## src/rtl/alu_seq_ctrl_pkg.sv

```systemverilog
// Shared types and constants for the byte-serial ALU sequencer.
package alu_ctrl_pkg;

  typedef enum logic [2:0] {
    ST_IDLE    = 3'd0,
    ST_WAIT_B  = 3'd1,
    ST_WAIT_OP = 3'd2,
    ST_EXEC    = 3'd3,
    ST_SEND    = 3'd4,
    ST_WAIT_TX = 3'd5
  } state_e;

  localparam logic [5:0] OP_ADD = 6'b100000;
  localparam logic [5:0] OP_SUB = 6'b100010;
  localparam logic [5:0] OP_AND = 6'b100100;
  localparam logic [5:0] OP_OR  = 6'b100101;
  localparam logic [5:0] OP_XOR = 6'b100110;
  localparam logic [5:0] OP_NOR = 6'b100111;
  localparam logic [5:0] OP_SRA = 6'b000011;
  localparam logic [5:0] OP_SRL = 6'b000010;

  // States in which the inter-byte timer runs.
  function automatic logic is_rx_wait(state_e s);
    return (s == ST_WAIT_B) || (s == ST_WAIT_OP);
  endfunction

endpackage

```

## src/rtl/alu_seq_ctrl_if.sv

```systemverilog
// Link/ALU-side signal bundle of the sequencer; master is the controller.
interface alu_seq_ctrl_if #(
  parameter int unsigned N = 8
);
  logic [N-1:0] rx_data;
  logic         rx_done;
  logic         tx_done;
  logic [N-1:0] alu_result;
  logic [N-1:0] alu_a;
  logic [N-1:0] alu_b;
  logic [5:0]   alu_op;
  logic [N-1:0] tx_data;
  logic         tx_start;
  logic         busy;
  logic         timeout;
  logic         rx_drop;

  modport master (
    input  rx_data, rx_done, tx_done, alu_result,
    output alu_a, alu_b, alu_op, tx_data, tx_start, busy, timeout, rx_drop
  );

  modport slave (
    output rx_data, rx_done, tx_done, alu_result,
    input  alu_a, alu_b, alu_op, tx_data, tx_start, busy, timeout, rx_drop
  );
endinterface

```

## src/rtl/alu_seq_ctrl_byte_timer.sv

```systemverilog
// Saturating inter-byte cycle counter; expired while the count sits at TIMEOUT-1.
module byte_timer #(
  parameter int unsigned TIMEOUT = 1000
) (
  input  logic clk,
  input  logic reset,
  input  logic clear,
  input  logic enable,
  output logic expired
);
  localparam int unsigned   W    = $clog2(TIMEOUT);
  localparam logic [W-1:0]  LAST = W'(TIMEOUT - 1);

  logic [W-1:0] count_q, count_d;

  always_comb begin
    count_d = count_q;
    if (clear) begin
      count_d = '0;
    end else if (enable && (count_q != LAST)) begin
      count_d = count_q + 1'b1;
    end
  end

  always_ff @(posedge clk or posedge reset) begin
    if (reset) begin
      count_q <= '0;
    end else begin
      count_q <= count_d;
    end
  end

  assign expired = (count_q == LAST);

endmodule

```

## src/rtl/alu_seq_ctrl.sv

```systemverilog
// Collects A, B and opcode bytes, drives the ALU, and hands the result to TX.
module alu_seq_ctrl
  import alu_ctrl_pkg::*;
#(
  parameter int unsigned N       = 8,
  parameter int unsigned TIMEOUT = 1000
) (
  input logic            clk,
  input logic            reset,
  alu_seq_ctrl_if.master bus
);

  state_e       state_q, state_d;
  logic [N-1:0] alu_a_q, alu_a_d;
  logic [N-1:0] alu_b_q, alu_b_d;
  logic [5:0]   alu_op_q, alu_op_d;
  logic [N-1:0] tx_data_q, tx_data_d;
  logic         tx_start_q, tx_start_d;
  logic         busy_q, busy_d;
  logic         timeout_q, timeout_d;
  logic         rx_drop_q, rx_drop_d;

  logic         tmr_clear, tmr_enable, tmr_expired;

  byte_timer #(
    .TIMEOUT (TIMEOUT)
  ) u_byte_timer (
    .clk     (clk),
    .reset   (reset),
    .clear   (tmr_clear),
    .enable  (tmr_enable),
    .expired (tmr_expired)
  );

  // Timer held clear outside the RX wait states, so entry always starts at 0.
  always_comb begin
    tmr_clear  = !is_rx_wait(state_q) || bus.rx_done;
    tmr_enable = is_rx_wait(state_q) && !bus.rx_done;
  end

  always_comb begin
    state_d    = state_q;
    alu_a_d    = alu_a_q;
    alu_b_d    = alu_b_q;
    alu_op_d   = alu_op_q;
    tx_data_d  = tx_data_q;
    tx_start_d = 1'b0;
    timeout_d  = 1'b0;
    rx_drop_d  = 1'b0;

    case (state_q)
      ST_IDLE: begin
        if (bus.rx_done) begin
          alu_a_d = bus.rx_data;
          state_d = ST_WAIT_B;
        end
      end
      ST_WAIT_B: begin
        if (bus.rx_done) begin
          alu_b_d = bus.rx_data;
          state_d = ST_WAIT_OP;
        end else if (tmr_expired) begin
          timeout_d = 1'b1;
          state_d   = ST_IDLE;
        end
      end
      ST_WAIT_OP: begin
        if (bus.rx_done) begin
          alu_op_d = bus.rx_data[5:0];
          state_d  = ST_EXEC;
        end else if (tmr_expired) begin
          timeout_d = 1'b1;
          state_d   = ST_IDLE;
        end
      end
      ST_EXEC: begin
        // Registering tx_start here lands the pulse in the SEND cycle.
        tx_data_d  = bus.alu_result;
        tx_start_d = 1'b1;
        rx_drop_d  = bus.rx_done;
        state_d    = ST_SEND;
      end
      ST_SEND: begin
        rx_drop_d = bus.rx_done;
        state_d   = ST_WAIT_TX;
      end
      ST_WAIT_TX: begin
        rx_drop_d = bus.rx_done;
        if (bus.tx_done) begin
          state_d = ST_IDLE;
        end
      end
      default: state_d = ST_IDLE;
    endcase

    busy_d = (state_d != ST_IDLE);
  end

  always_ff @(posedge clk or posedge reset) begin
    if (reset) begin
      state_q    <= ST_IDLE;
      alu_a_q    <= '0;
      alu_b_q    <= '0;
      alu_op_q   <= '0;
      tx_data_q  <= '0;
      tx_start_q <= 1'b0;
      busy_q     <= 1'b0;
      timeout_q  <= 1'b0;
      rx_drop_q  <= 1'b0;
    end else begin
      state_q    <= state_d;
      alu_a_q    <= alu_a_d;
      alu_b_q    <= alu_b_d;
      alu_op_q   <= alu_op_d;
      tx_data_q  <= tx_data_d;
      tx_start_q <= tx_start_d;
      busy_q     <= busy_d;
      timeout_q  <= timeout_d;
      rx_drop_q  <= rx_drop_d;
    end
  end

  assign bus.alu_a    = alu_a_q;
  assign bus.alu_b    = alu_b_q;
  assign bus.alu_op   = alu_op_q;
  assign bus.tx_data  = tx_data_q;
  assign bus.tx_start = tx_start_q;
  assign bus.busy     = busy_q;
  assign bus.timeout  = timeout_q;
  assign bus.rx_drop  = rx_drop_q;

endmodule

```

## src/flat_wrapper.sv

```systemverilog
// flat-port wrapper written by rule: the top's interface ports become plain ports
module alu_seq_ctrl_flat import alu_ctrl_pkg::*;
#(
  parameter int unsigned N       = 8,
  parameter int unsigned TIMEOUT = 1000
)
  (clk, reset, bus_rx_data, bus_rx_done, bus_tx_done, bus_alu_result, bus_alu_a, bus_alu_b, bus_alu_op, bus_tx_data, bus_tx_start, bus_busy, bus_timeout, bus_rx_drop);
  alu_seq_ctrl_if #(.N(N)) bus_i ();
  input logic clk;
  input logic reset;
  input wire logic [$bits(bus_i.rx_data)-1:0] bus_rx_data;
  input wire logic [$bits(bus_i.rx_done)-1:0] bus_rx_done;
  input wire logic [$bits(bus_i.tx_done)-1:0] bus_tx_done;
  input wire logic [$bits(bus_i.alu_result)-1:0] bus_alu_result;
  output wire logic [$bits(bus_i.alu_a)-1:0] bus_alu_a;
  output wire logic [$bits(bus_i.alu_b)-1:0] bus_alu_b;
  output wire logic [$bits(bus_i.alu_op)-1:0] bus_alu_op;
  output wire logic [$bits(bus_i.tx_data)-1:0] bus_tx_data;
  output wire logic [$bits(bus_i.tx_start)-1:0] bus_tx_start;
  output wire logic [$bits(bus_i.busy)-1:0] bus_busy;
  output wire logic [$bits(bus_i.timeout)-1:0] bus_timeout;
  output wire logic [$bits(bus_i.rx_drop)-1:0] bus_rx_drop;
  assign bus_i.rx_data = bus_rx_data;
  assign bus_i.rx_done = bus_rx_done;
  assign bus_i.tx_done = bus_tx_done;
  assign bus_i.alu_result = bus_alu_result;
  assign bus_alu_a = bus_i.alu_a;
  assign bus_alu_b = bus_i.alu_b;
  assign bus_alu_op = bus_i.alu_op;
  assign bus_tx_data = bus_i.tx_data;
  assign bus_tx_start = bus_i.tx_start;
  assign bus_busy = bus_i.busy;
  assign bus_timeout = bus_i.timeout;
  assign bus_rx_drop = bus_i.rx_drop;
  alu_seq_ctrl #(.N(N), .TIMEOUT(TIMEOUT)) u_core (.clk(clk), .reset(reset), .bus(bus_i));
endmodule
```

## config.mk

```make
export PLATFORM = ihp-sg13g2
export DESIGN_NAME = alu_seq_ctrl_flat
export DESIGN_NICKNAME = d
export VERILOG_FILES = /design/src/rtl/alu_seq_ctrl_pkg.sv /design/src/rtl/alu_seq_ctrl_if.sv /design/src/rtl/alu_seq_ctrl_byte_timer.sv /design/src/rtl/alu_seq_ctrl.sv /design/src/flat_wrapper.sv
export SDC_FILE = /design/constraint.sdc
export NUM_CORES = 1
export LEC_CHECK = 0
export ABC_AREA = 1
export CORE_UTILIZATION = 45
export CTS_CLUSTER_SIZE = 8
export DETAILED_ROUTE_END_ITERATION = 8
export DONT_BUFFER_PORTS = 1
export GPL_ROUTABILITY_DRIVEN = 1
export GPL_TIMING_DRIVEN = 0
export SYNTH_ARGS = -nofsm -noshare
export SYNTH_HDL_FRONTEND = slang
export SYNTH_SLANG_ARGS = --single-unit
```

## constraint.sdc

```tcl
create_clock -name clk -period 1.8 [get_ports clk]
set_input_delay 0.09 -clock clk [delete_from_list [all_inputs] [get_ports clk]]
set_output_delay 0.09 -clock clk [all_outputs]
set_load 0.02 [all_outputs]
```

== Word level (Yosys, flattened, before mapping) ==
Index checks and enable logic that the tools add are counted.
Storage, ports and cells
  bits in registers: 47
  input port bits: 20
  output and inout bits: 34
  logic and storage cells: 45
Operators by class
  $add $sub $neg: 1
  eq/ne operators: 7
  mux-type cells: 13
  reduce and logical (&&, ||, !) cells: 14
Operators with widths (number)
  $mux W10: 2
  $pmux W3 S6: 1
  $mux W3: 5
  $add A10 B1 Y10 const B: 1
  $eq A10 B10 Y1 const B: 1
  $ne A10 B10 Y1 const B: 1
  $eq A3 B2 Y1 const B: 2
  $eq A3 B3 Y1 const B: 2
  $reduce_and A2 Y1: 3
  $mux W1: 5
  $eq A3 B1 Y1 const B: 1
  $logic_not A3 Y1: 1
  $reduce_bool A3 Y1: 1
  $reduce_or A3 Y1: 1
  $logic_and A1 B1 Y1: 2
  $logic_not A1 Y1: 2
  $logic_or A1 B1 Y1: 2
  $reduce_bool A2 Y1: 1
  $reduce_or A2 Y1: 1

== Longest topological paths before layout ==
Gate-level depths: netlist of the first run.
  depth after elaboration: 6
  gate-level depth with buffers: 8
  depth with buffers taken out: 8

== By module ==
From an unflattened synthesis of the first run, not the netlist that was laid out.
Unflattened totals
  cells, all modules: 222
  area total of the unflattened synthesis: 3824.8 sq um
By module, submodules not included
  alu_seq_ctrl: instances 1, cells each 137, area an instance 2705.3 sq um, sequential area each 1812.6 sq um
  byte_timer: instances 1, cells each 85, area an instance 1119.5 sq um, sequential area each 489.9 sq um

== Worst setup path before layout of the first run ==
No wires, ideal clock.
  path kind: register to register
  start: register u_core.u_byte_timer.count_q[0]
  end: register u_core.u_byte_timer.count_q[9]
  setup time: 118 ps
  arrival time: 795 ps
  required time: 1682 ps
  path slack: 887 ps
  stages on the path, launching flop included: 7
  path buffers: 0
  clock period less this slack: 913 ps
  path through: dfrbpq_1 -> nand3_1 -> nor3_2 -> nand2_2 -> nor2b_2 -> nor2_1 -> nor2_2
Between the ends
  word-level cells in the longest chain between the ends: 3
  elaborated cells between the ends (all ways): 6
  classes of those cells: add/sub: 1; eq/ne: 1; mux: 2; reduce/logical: 2
Ends and longest elaborated chain
  start: declaration: line alu_seq_ctrl_byte_timer.sv:14  | logic [W-1:0] count_q, count_d;
  start signal: assignment: line alu_seq_ctrl_byte_timer.sv:29  | count_q <= count_d;
  $add A10 B1 Y10 or $ne A10 B10 Y1 (tied branches): line alu_seq_ctrl_byte_timer.sv:21, alu_seq_ctrl_byte_timer.sv:20
  $mux W10 or $logic_and A1 B1 Y1 (tied branches): line alu_seq_ctrl_byte_timer.sv:20  | end else if (enable && (count_q != LAST)) begin
  $mux W10 or $reduce_bool A2 Y1 (tied branches)
Several ways; a longest one is shown, not always the timed one. The select of a mux whose other input is x is not followed.
A chain may end at the register's enable or synchronous reset.

== Final worst setup path of the first run ==
  start: register u_core.state_q[0]
  end: register u_core.alu_b_q[3], in the netlist u_core.bus.alu_b[3]
Between the ends
  word-level cells in the longest chain between the ends: 2
Ends and longest elaborated chain
  start: declaration: line alu_seq_ctrl.sv:13  | state_e state_q, state_d;
  start signal: assignment: line alu_seq_ctrl.sv:111  | state_q <= state_d;
  $eq A3 B1 Y1: line alu_seq_ctrl.sv:51  | case (state_q)
  $reduce_and A2 Y1 (no source line)
  end signal: assignment: line alu_seq_ctrl.sv:113  | alu_b_q <= alu_b_d;
  end: declaration: line alu_seq_ctrl.sv:15  | logic [N-1:0] alu_b_q, alu_b_d;
No other way between the ends.

==> results of run 1 <==
[worst max-delay path, stage by stage (launching register included)]
cell      delay [ns]
dfrbpq_1        0.20
inv_1           0.05
nor3_1          0.14
nand2_1         0.24
buf_2           0.15
buf_1           0.15
o21ai_1         0.13
[kinds of logic (layout without fill, tap and decap cells)]
| group | count (synthesis) | in the layout |
|---|---|---|
| AOI/OAI and AO/OA | 31 | 31 |
| xor gates and xnor gates | 2 | 2 |
| buffers and inverters | 26 | 61 |
| DFF | 47 | 47 |
| muxes | 8 | 8 |
| and+or+nand+nor | 70 | 70 |
[metal layers]
metal | vias to the layer above | wire length, µm | global-route usage (%)
Metal5 | - | 0 | 0
Metal4 | 0 | 129 | 0.275
Metal3 | 22 | 2530 | 8.54
Metal2 | 619 | 3720 | 16.6
Metal1 | 706 | - | -
[state kept, by name (all words and copies together) (netlist names)]
name / flops
u_core.bus.tx_data: 8
u_core.bus.rx_drop: 1
u_core.bus.busy: 1
u_core.u_byte_timer.count_q: 10
u_core.bus.alu_b: 8
u_core.bus.alu_op: 6
u_core.bus.tx_start: 1
u_core.bus.alu_a: 8
u_core.state_q: 3
u_core.bus.timeout: 1
[stage by stage]
| stage | std cells | hold slack [ns] | worst slack [ns] |
|---|---|---|---|
| 2_1_floorplan | 184 | 0.206 | 0.681 |
| 3_3_place_gp | 184 | 0.220 | 0.450 |
| 3_5_place_dp | 197 | 0.223 | 0.596 |
| 4_1_cts | 219 | 0.00632 | 0.596 |
| 5_1_grt | 219 | 0.000688 | 0.500 |
| 6_report | 219 | 0.00954 | 0.594 |
[timing repair]
action	in CTS	in global routing
hold buffers	12	0
setup endpoints to repair	0	0
endpoints found under the hold margin	14	0
[path summary, 6_finish.rpt]
| kind | slack [ns] | end |
|---|---|---|
| setup / recovery | 0.59 | u_core.bus.alu_b[3] |
| hold / removal | 0.01 | u_core.bus.alu_a[2] |
| setup reg to reg | 0.59 | u_core.bus.alu_b[3] |
| hold reg to reg | 0.30 | u_core.u_byte_timer.count_q[2] |
| max in group asynchronous | 1.06 | u_core.u_byte_timer.count_q[0] |
| min in group asynchronous | 0.17 | u_core.bus.alu_op[3] |
[power by group through the flow]
stage          combinational, mW  clock (mW)  sequential (mW)
5_1_grt                    0.582       0.450             2.36
3_5_place_dp               0.493           0             2.35
6_report                   0.508       0.400             2.32
4_1_cts                    0.508       0.410             2.34
3_3_place_gp               0.442           0             2.35
2_1_floorplan              0.374           0             2.26
[final cells by class]
| type | instances | area (µm²) |
|---|---|---|
| plain buffers | 5 | 41.7 |
| multi-input cells | 111 | 1040 |
| clock buffers | 9 | 131 |
| clock inverters | 1 | 5.44 |
| inverters | 21 | 114 |
| flip-flops and latches | 47 | 2300 |
| fillers | 405 | 3380 |
| repair buffers | 25 | 290 |
[placed cells by master (no fill, tap or decap), types with 2 or more instances in the layout]
| cell | instances |
|---|---|
| dfrbpq_1 | 47 |
| nand2_1 | 36 |
| inv_1 | 22 |
| o21ai_1 | 22 |
| buf_1 | 15 |
| dlygate4sd3_1 | 12 |
| nor2_1 | 11 |
| a21oi_1 | 9 |
| buf_4 | 9 |
| mux2_1 | 8 |
| nor3_1 | 7 |
| nand3_1 | 5 |
| nand2_2 | 4 |
| buf_2 | 3 |
| xnor2_1 | 2 |
| nor2_2 | 2 |
==> run_results.csv, run 1 <==
group,metric,value,unit
synth,postSynthCellCount,184,
power,p_total,3.23,mW
synth,number_of_nets_produced_by_synthesis,204,
clock_network,cts_buffer_depth,2,
synth,synth_commonest_cells,"dfrbpq_1, nand2_1, o21ai_1",
synth,yosys-mux-area-fraction,4.15,%
clock_network,cts_resized,0,
power,power.static_leakage,229,nW
placed_design,post-dp-hpwl,4.96,mm
synth,synth.cell_area,0.00350,mm²
critical_path,reg2reg_depth,6,
global_route,grt_pass1_vias,1434,
critical_path,regToRegStartpoint,"u_core.state_q[0]",
sta,slew-limit-headroom,89.3,%
clock_network,clock_tree.htree_level_count,3,
synth,yosysWarningCount,1,
route,postRouteWirelength,6.38,mm
global_route,globalRoute.totalOverflow,0,
global_route,track_usage,6.09,%
power,p_sw,0.876,mW
synth,synth.lib_cells_used.distinct,19,
clock_network,clock-root-buffer,"buf_4",
power,p_int,2.36,mW
synth,post_synth_and_or_nand_nor_area_fraction,16.8,%
cells_and_area,final_core_util,53.8,%
synth,yosys-top-cells-area,"dfrbpq_1, nand2_1, o21ai_1, mux2_1, inv_1",
sta,maxSlewViolCount,0,
sta,final.min_clock_period,1.21,ns
sta,fmax,829,MHz
floorplan,core_area,0.00730,mm²
min_path,whs_path_depth,2,
global_route,grt_start_max_net_pins,9,
sta,skew,0.00277,ns
synth,synth_most_common_cell,"dfrbpq_1",
floorplan,start_util,47.9,%
sta,part_of_the_cycle_the_worst_path_needs,67.0,%
route,vias_per_cell,6.15,
cells_and_area,antenna_cells_inserted,0,
clock_network,tritoncts,"done",
placed_design,port_buffers,0,
synth,area_fraction_in_compound_gates_after_synthesis,8.03,%
clock_network,clk-insertion-delay-late,0.23,ns
route,wl_per_cell,29.1,µm
placed_design,routabilityCongestion,0.511,
min_path,min_path_type,"input pin to register",
synth,synth-main-ff-cell,"dfrbpq_1",
critical_path,crit_required,1.89,ns
run_status,outcome,"completed",
sta,finalHoldViolCount,0,
synth,mean_area_per_synthesized_cell,19.0,µm²
power,p_per_area,823,mW/mm²
synth,combinational_family_with_the_most_area_after_synthesis,"simple AND/OR/NAND/NOR gates",
job,timing.max_cap.violations,0,
route,detailedRoute.firstIterationViolations,72,
critical_path,timing_worst_setup_path_type,"register to register",
sta,number_of_max_fanout_violations_in_the_final_report,0,
route,vias,1347,
synth,post-synth-top-area-cell,"dfrbpq_1",
global_route,antenna_found_initial,0,
power,comb_power_share,15.7,%
clock_network,post_cts.repair.setup_buffers,0,
sta,setup_viol,0,
sta,transition_at_the_pin_with_the_smallest_max_transition_slack,0.268,ns
cells_and_area,final_cell_area,0.00393,mm²
floorplan,dieArea,0.0152,mm²
floorplan,well_tap_count,0,
cells_and_area,nNetsFinal,240,
power,clkPwrFrac,12.4,%
route,antenna_violation_net_count_after_detailed_routing,0,
route,detailed_route_drc_error_count,0,
critical_path,worstSetupEndpointType,"register",
sta,setup_tns,0,ns
synth,yosys_register_bits,47,
clock_network,cts.reportedPaths.clkPinSlew,0.04,ns
sta,rsz0062_at_grt,"no",
power,maximum_vdd_drop,0.00617,V
critical_path,worst_setup_start_kind,"register",
clock_network,numCtsBuffers,9,
critical_path,startpoint,"u_core.state_q[0]",
synth,synthXorXnorAreaFrac,0.829,%
global_route,wire_length_of_the_first_global_routing_pass,10.1,mm
synth,yosysSeqAreaShare,65.8,%
power,power.share.sequential,71.9,%
cells_and_area,synthesis_to_layout_area_growth,12.2,%
critical_path,timing.critical_path.fanout_max,8,
floorplan,io-pin-count,54,
floorplan,floorplan.die.height,123,µm
floorplan,num_rows,22,
route,firstDrtPassIters,4,
synth,synth.top_cell.area_share,65.8,%
power,switching_share,27.1,%
cells_and_area,layout-drive-gt1-share,9.59,%
floorplan,die_x,123,µm
placed_design,post_dp_cell_area,0.00360,mm²
clock_network,cts.sink_count,47,
min_path,worst_hold_startpoint,"bus_rx_data[2]",
critical_path,critPathArrivalTime,1.30,ns
Power figures use the tool's default switching activity.
==> run 2: changes to the inputs <==
==> constraint.sdc (replaced) <==
create_clock -name clk -period 1.2 [get_ports clk]
set_input_delay 0.06 -clock clk [delete_from_list [all_inputs] [get_ports clk]]
set_output_delay 0.06 -clock clk [all_outputs]
set_load 0.02 [all_outputs]
==> run_results.csv, run 2 (same netlist as run 1, synthesis figures left out) <==
group,metric,value,unit
critical_path,timing.critical_path.fanout_max,8,
floorplan,core_area,0.00730,mm²
sta,skew,0.00275,ns
route,detailed_route_drc_error_count,0,
critical_path,max_stage_delay,0.23,ns
min_path,min_path_type,"input pin to register",
placed_design,routabilityCongestion,0.511,
critical_path,regToRegStartpoint,"u_core.state_q[1]",
clock_network,cts.sink_count,47,
sta,maxSlewViolCount,0,
cells_and_area,most_flops_register,"u_core.u_byte_timer.count_q",
power,clkPwrFrac,12.3,%
floorplan,dieArea,0.0152,mm²
sta,setup_viol,0,
power,maximum_vdd_drop,0.00925,V
cells_and_area,layout-drive-gt1-share,11.1,%
critical_path,startpoint,"u_core.state_q[1]",
route,vias_per_cell,6.13,
cells_and_area,layout_common_cells,"dfrbpq_1, nand2_1, inv_1, o21ai_1, dlygate4sd3_1",
global_route,antenna_found_initial,0,
sta,fmax,891,MHz
floorplan,die_x,123,µm
clock_network,cts_buffer_depth,2,
route,firstDrtPassIters,4,
run_status,outcome,"completed",
critical_path,cp_slowest_cell,"dfrbpq_1",
power,power.share.sequential,71.5,%
floorplan,well_tap_count,0,
cells_and_area,synthesis_to_layout_area_growth,15.4,%
cells_and_area,layout.cells.most_common,"dfrbpq_1",
route,postRouteWirelength,6.52,mm
placed_design,port_buffers,0,
critical_path,worstSetupEndpointType,"register",
critical_path,worstPathCellList,"inv_1 -> nor3_1 -> buf_2 -> buf_1 -> mux2_1",
floorplan,start_util,47.9,%
sta,setup_tns,0,ns
route,detailedRoute.firstIterationViolations,76,
critical_path,critPathArrivalTime,1.23,ns
job,timing.max_cap.violations,0,
clock_network,clock_tree.htree_level_count,3,
route,wl_per_cell,29.0,µm
clock_network,tritoncts,"done",
power,p_int,3.55,mW
clock_network,clock-root-buffer,"buf_4",
floorplan,floorplan.die.height,123,µm
power,switching_share,27.2,%
floorplan,io-pin-count,54,
sta,part_of_the_cycle_the_worst_path_needs,93.5,%
global_route,grt_start_max_net_pins,9,
power,power.static_leakage,225,nW
clock_network,cts.reportedPaths.clkPinSlew,0.04,ns
global_route,grt_pass1_vias,1465,
sta,final.min_clock_period,1.12,ns
sta,timing.hold.ws,0.0561,ns
power,p_sw,1.33,mW
power,comb_power_share,16.2,%
clock_network,clk-insertion-delay-late,0.23,ns
sta,finalHoldViolCount,0,
clock_network,numCtsBuffers,9,
global_route,track_usage,6.17,%
cells_and_area,final_core_util,55.3,%
sta,transition_at_the_pin_with_the_smallest_max_transition_slack,0.262,ns
route,antenna_violation_net_count_after_detailed_routing,0,
critical_path,worst_setup_start_kind,"register",
placed_design,post-dp-hpwl,4.96,mm
min_path,worst_hold_startpoint,"bus_rx_done",
cells_and_area,antenna_cells_inserted,0,
sta,number_of_max_fanout_violations_in_the_final_report,0,
power,p_per_area,1210,mW/mm²
cells_and_area,largest_register_ff_count,10,
sta,slew-limit-headroom,89.5,%
global_route,globalRoute.totalOverflow,0,
global_route,wire_length_of_the_first_global_routing_pass,10.3,mm
critical_path,crit_required,1.31,ns
floorplan,num_rows,22,
critical_path,timing_worst_setup_path_type,"register to register",
route,vias,1380,
cells_and_area,nNetsFinal,246,
## run 2: area by class of cell
class | count | area [µm²]
buffer | 5 | 43.5
clock buffer | 9 | 131
clock inverter | 1 | 5.44
fill | 391 | 3260
inverter | 21 | 114
multi-input combinational | 111 | 1060
sequential | 47 | 2300
timing repair buffer | 31 | 388
## run 2: layer usage
metal / wire length, µm / share of wire, % / track usage (%) / vias to the layer above
Metal1: - / - / - / 718
Metal2: 3800 / 58 / 17.0 / 632
Metal3: 2520 / 39 / 8.58 / 30
Metal4: 204 / 3.1 / 0.275 / 0
Metal5: 0 / 0 / 0 / -
## run 2: final timing paths
kind / endpoint / slack, ns / cells after the start
worst min register to register: u_core.u_byte_timer.count_q[2] / 0.30 / 2
worst max-delay path: u_core.bus.tx_data[6] / 0.08 / 5
worst max register to register: u_core.bus.tx_data[6] / 0.08 / 5
min in group asynchronous: u_core.bus.alu_op[3] / 0.15 / 2
worst min-delay path: u_core.bus.alu_op[2] / 0.06 / 3
max in group asynchronous: u_core.u_byte_timer.count_q[0] / 0.49 / 4
## run 2: power groups by stage
stage	Combinational, mW	Clock, mW	Sequential (mW)
after floorplan	0.560	0	3.39
after global placement	0.662	0	3.52
after detailed placement	0.740	0	3.52
after CTS	0.776	0.614	3.50
after global routing	0.909	0.676	3.55
final	0.793	0.600	3.49
## run 2: stage by stage
step | cell area [µm²] | power, mW | setup slack [ns] | std cells
after CTS | 4010 | 4.89 | 0.0624 | 224
after global routing | 4040 | 5.13 | -0.00251 | 225
after detailed placement | 3600 | 4.26 | -0.00389 | 197
after floorplan | 3500 | 3.95 | 0.111 | 184
final | 4040 | 4.88 | 0.0774 | 225
after global placement | 3500 | 4.18 | -0.120 | 184
## run 2: critical path, delay by kind of cell, from the launching register on
family | cells | cell delay, ns
buffers and inverters | 3 | 0.40
DFF | 1 | 0.23
muxes | 1 | 0.21
and+or+nand+nor | 1 | 0.16
## run 2: timing repair
action,CTS,global route
resized for setup,1,3
setup buffers,0,0
hold buffers,17,1
endpoints found under the setup margin,2,13
hold endpoints to repair,33,1
==> run 3: changes to the inputs <==
--- a/config.mk
+++ b/config.mk
@@ -6,12 +6,13 @@
 export NUM_CORES = 1
 export LEC_CHECK = 0
 export ABC_AREA = 1
-export CORE_UTILIZATION = 45
+export CORE_UTILIZATION = 55
 export CTS_CLUSTER_SIZE = 8
 export DETAILED_ROUTE_END_ITERATION = 8
 export DONT_BUFFER_PORTS = 1
 export GPL_ROUTABILITY_DRIVEN = 1
 export GPL_TIMING_DRIVEN = 0
+export PLACE_DENSITY = 0.75
 export SYNTH_ARGS = -nofsm -noshare
 export SYNTH_HDL_FRONTEND = slang
 export SYNTH_SLANG_ARGS = --single-unit
==> run_results.csv, run 3 (same netlist as run 1, synthesis figures left out) <==
group,metric,value,unit
power,power.static_leakage,147,nW
global_route,wire_length_of_the_first_global_routing_pass,10.1,mm
cells_and_area,filler_cell_count,269,
placed_design,post_dp_cell_area,0.00360,mm²
clock_network,clock_tree.htree_level_count,3,
clock_network,clock-root-buffer,"buf_4",
placed_design,port_buffers,0,
floorplan,dieArea,0.0132,mm²
sta,setup_ws,0.0722,ns
sta,setup_viol,0,
sta,number_of_max_fanout_violations_in_the_final_report,0,
route,detailed_route_drc_error_count,0,
clock_network,cts_buffer_depth,2,
floorplan,num_rows,20,
sta,timing.hold.ws,0.0163,ns
critical_path,worstSetupEndpointType,"register",
cells_and_area,register_area,0.00230,mm²
cells_and_area,nNetsFinal,248,
floorplan,core_area,0.00599,mm²
route,vias_per_cell,6.38,
global_route,antenna_found_initial,0,
global_route,grt_pass1_vias,1485,
min_path,min_path_type,"input pin to register",
sta,slew-limit-headroom,90.9,%
sta,skew,0.00384,ns
sta,final.min_clock_period,1.13,ns
sta,rsz0062_at_grt,"no",
clock_network,clk-insertion-delay-late,0.22,ns
global_route,track_usage,7.20,%
power,p_per_area,1210,mW/mm²
floorplan,start_util,58.5,%
cells_and_area,layout.cells.most_common,"dfrbpq_1",
cells_and_area,antenna_cells_inserted,0,
critical_path,critPathArrivalTime,1.23,ns
placed_design,post-dp-hpwl,4.74,mm
sta,fmax,887,MHz
sta,maxSlewViolCount,0,
run_status,outcome,"completed",
cells_and_area,layout-drive-gt1-share,11.9,%
cells_and_area,synthesis_to_layout_area_growth,15.9,%
sta,part_of_the_cycle_the_worst_path_needs,94.0,%
clock_network,tritoncts,"done",
global_route,grt_start_max_net_pins,9,
floorplan,die_x,115,µm
floorplan,well_tap_count,0,
cells_and_area,final_cell_area,0.00406,mm²
critical_path,crit_required,1.31,ns
cells_and_area,multi_input_logic_area,0.00106,mm²
placed_design,routabilityCongestion,0.504,
route,vias,1449,
route,wl_per_cell,28.6,µm
critical_path,timing.critical_path.fanout_max,8,
placed_design,place_worst_setup_slack,0.0119,ns
cells_and_area,most_flops_register,"u_core.u_byte_timer.count_q",
floorplan,floorplan.die.height,115,µm
job,timing.max_cap.violations,0,
route,detailedRoute.firstIterationViolations,88,
sta,transition_at_the_pin_with_the_smallest_max_transition_slack,0.228,ns
critical_path,timing_worst_setup_path_type,"register to register",
cells_and_area,layout_common_cells,"dfrbpq_1, nand2_1, inv_1, o21ai_1, dlygate4sd3_1",
power,p_total,4.89,mW
route,postRouteWirelength,6.49,mm
clock_network,numCtsBuffers,9,
power,maximum_vdd_drop,0.00973,V
cells_and_area,largest_register_ff_count,10,
floorplan,io-pin-count,54,
critical_path,worst_setup_start_kind,"register",
route,antenna_violation_net_count_after_detailed_routing,0,
global_route,globalRoute.totalOverflow,0,
route,firstDrtPassIters,4,
sta,finalHoldViolCount,0,
clock_network,cts.reportedPaths.clkPinSlew,0.04,ns
clock_network,cts.sink_count,47,
==> run 3: cell types whose count changed in the layout (fill, tap and decap cells not counted), sizes merged <==
cell	before	now
buf	27	30
dlygate4sd3	18	17
==> run 3: what timing repair did <==
action / CTS / global route
setup endpoints to repair: 1 / 24
hold buffers: 17 / 0
setup buffers: 0 / 2
pin swaps: 0 / 1
endpoints found under the hold margin: 29 / 0
resized for setup: 1 / 4
==> run 3: metrics by stage <==
stage               TNS (ns)  cells  utilization (%)
floorplan                  0    184                -
global placement       -4.47    184             58.5
detailed placement         0    198             60.2
CTS                        0    225             67.2
global route               0    227             67.8
finish                     0    227             67.8
==> run 3: path summary, 6_finish.rpt <==
| check | from | to | slack [ns] | depth (start not counted) |
|---|---|---|---|---|
| worst max register to register | u_core.state_q[1] | u_core.bus.tx_data[0] | 0.07 | 5 |
| min in group asynchronous | reset | u_core.bus.tx_data[2] | 0.23 | 3 |
| worst min register to register | u_core.u_byte_timer.count_q[7] | u_core.u_byte_timer.count_q[7] | 0.31 | 2 |
| worst min-delay path | bus_rx_data[2] | u_core.bus.alu_op[2] | 0.02 | 2 |
| worst max-delay path | u_core.state_q[1] | u_core.bus.tx_data[0] | 0.07 | 5 |
| max in group asynchronous | reset | u_core.bus.tx_data[7] | 0.46 | 5 |
==> run 3: metal layers <==
layer,wire length [µm],vias up,global-route usage (%)
Metal2,3790,688,19.8
Metal5,0,-,0
Metal3,2490,39,10.2
Metal4,208,0,0
Metal1,-,722,-
==> run 3: final cells by class <==
type,instances,share of cell area (%)
buffer,5,1.07
sequential,47,56.8
timing repair buffer,33,9.93
clock buffer,9,3.22
inverter,21,2.82
multi-input combinational,111,26.1
clock inverter,1,0.134
==> run 3: worst max-delay path, cell delays in order (launching register included) <==
cell and delay, ns:
dfrbpq_1 0.24, inv_1 0.08, nor3_1 0.19, buf_2 0.16, buf_2 0.16, mux2_1 0.19
==> run 3: power breakdown <==
group | switching (mW) | internal [mW]
clock | 0.317 | 0.278
sequential | 0.558 | 2.92
combinational | 0.462 | 0.353
total | 1.34 | 3.55
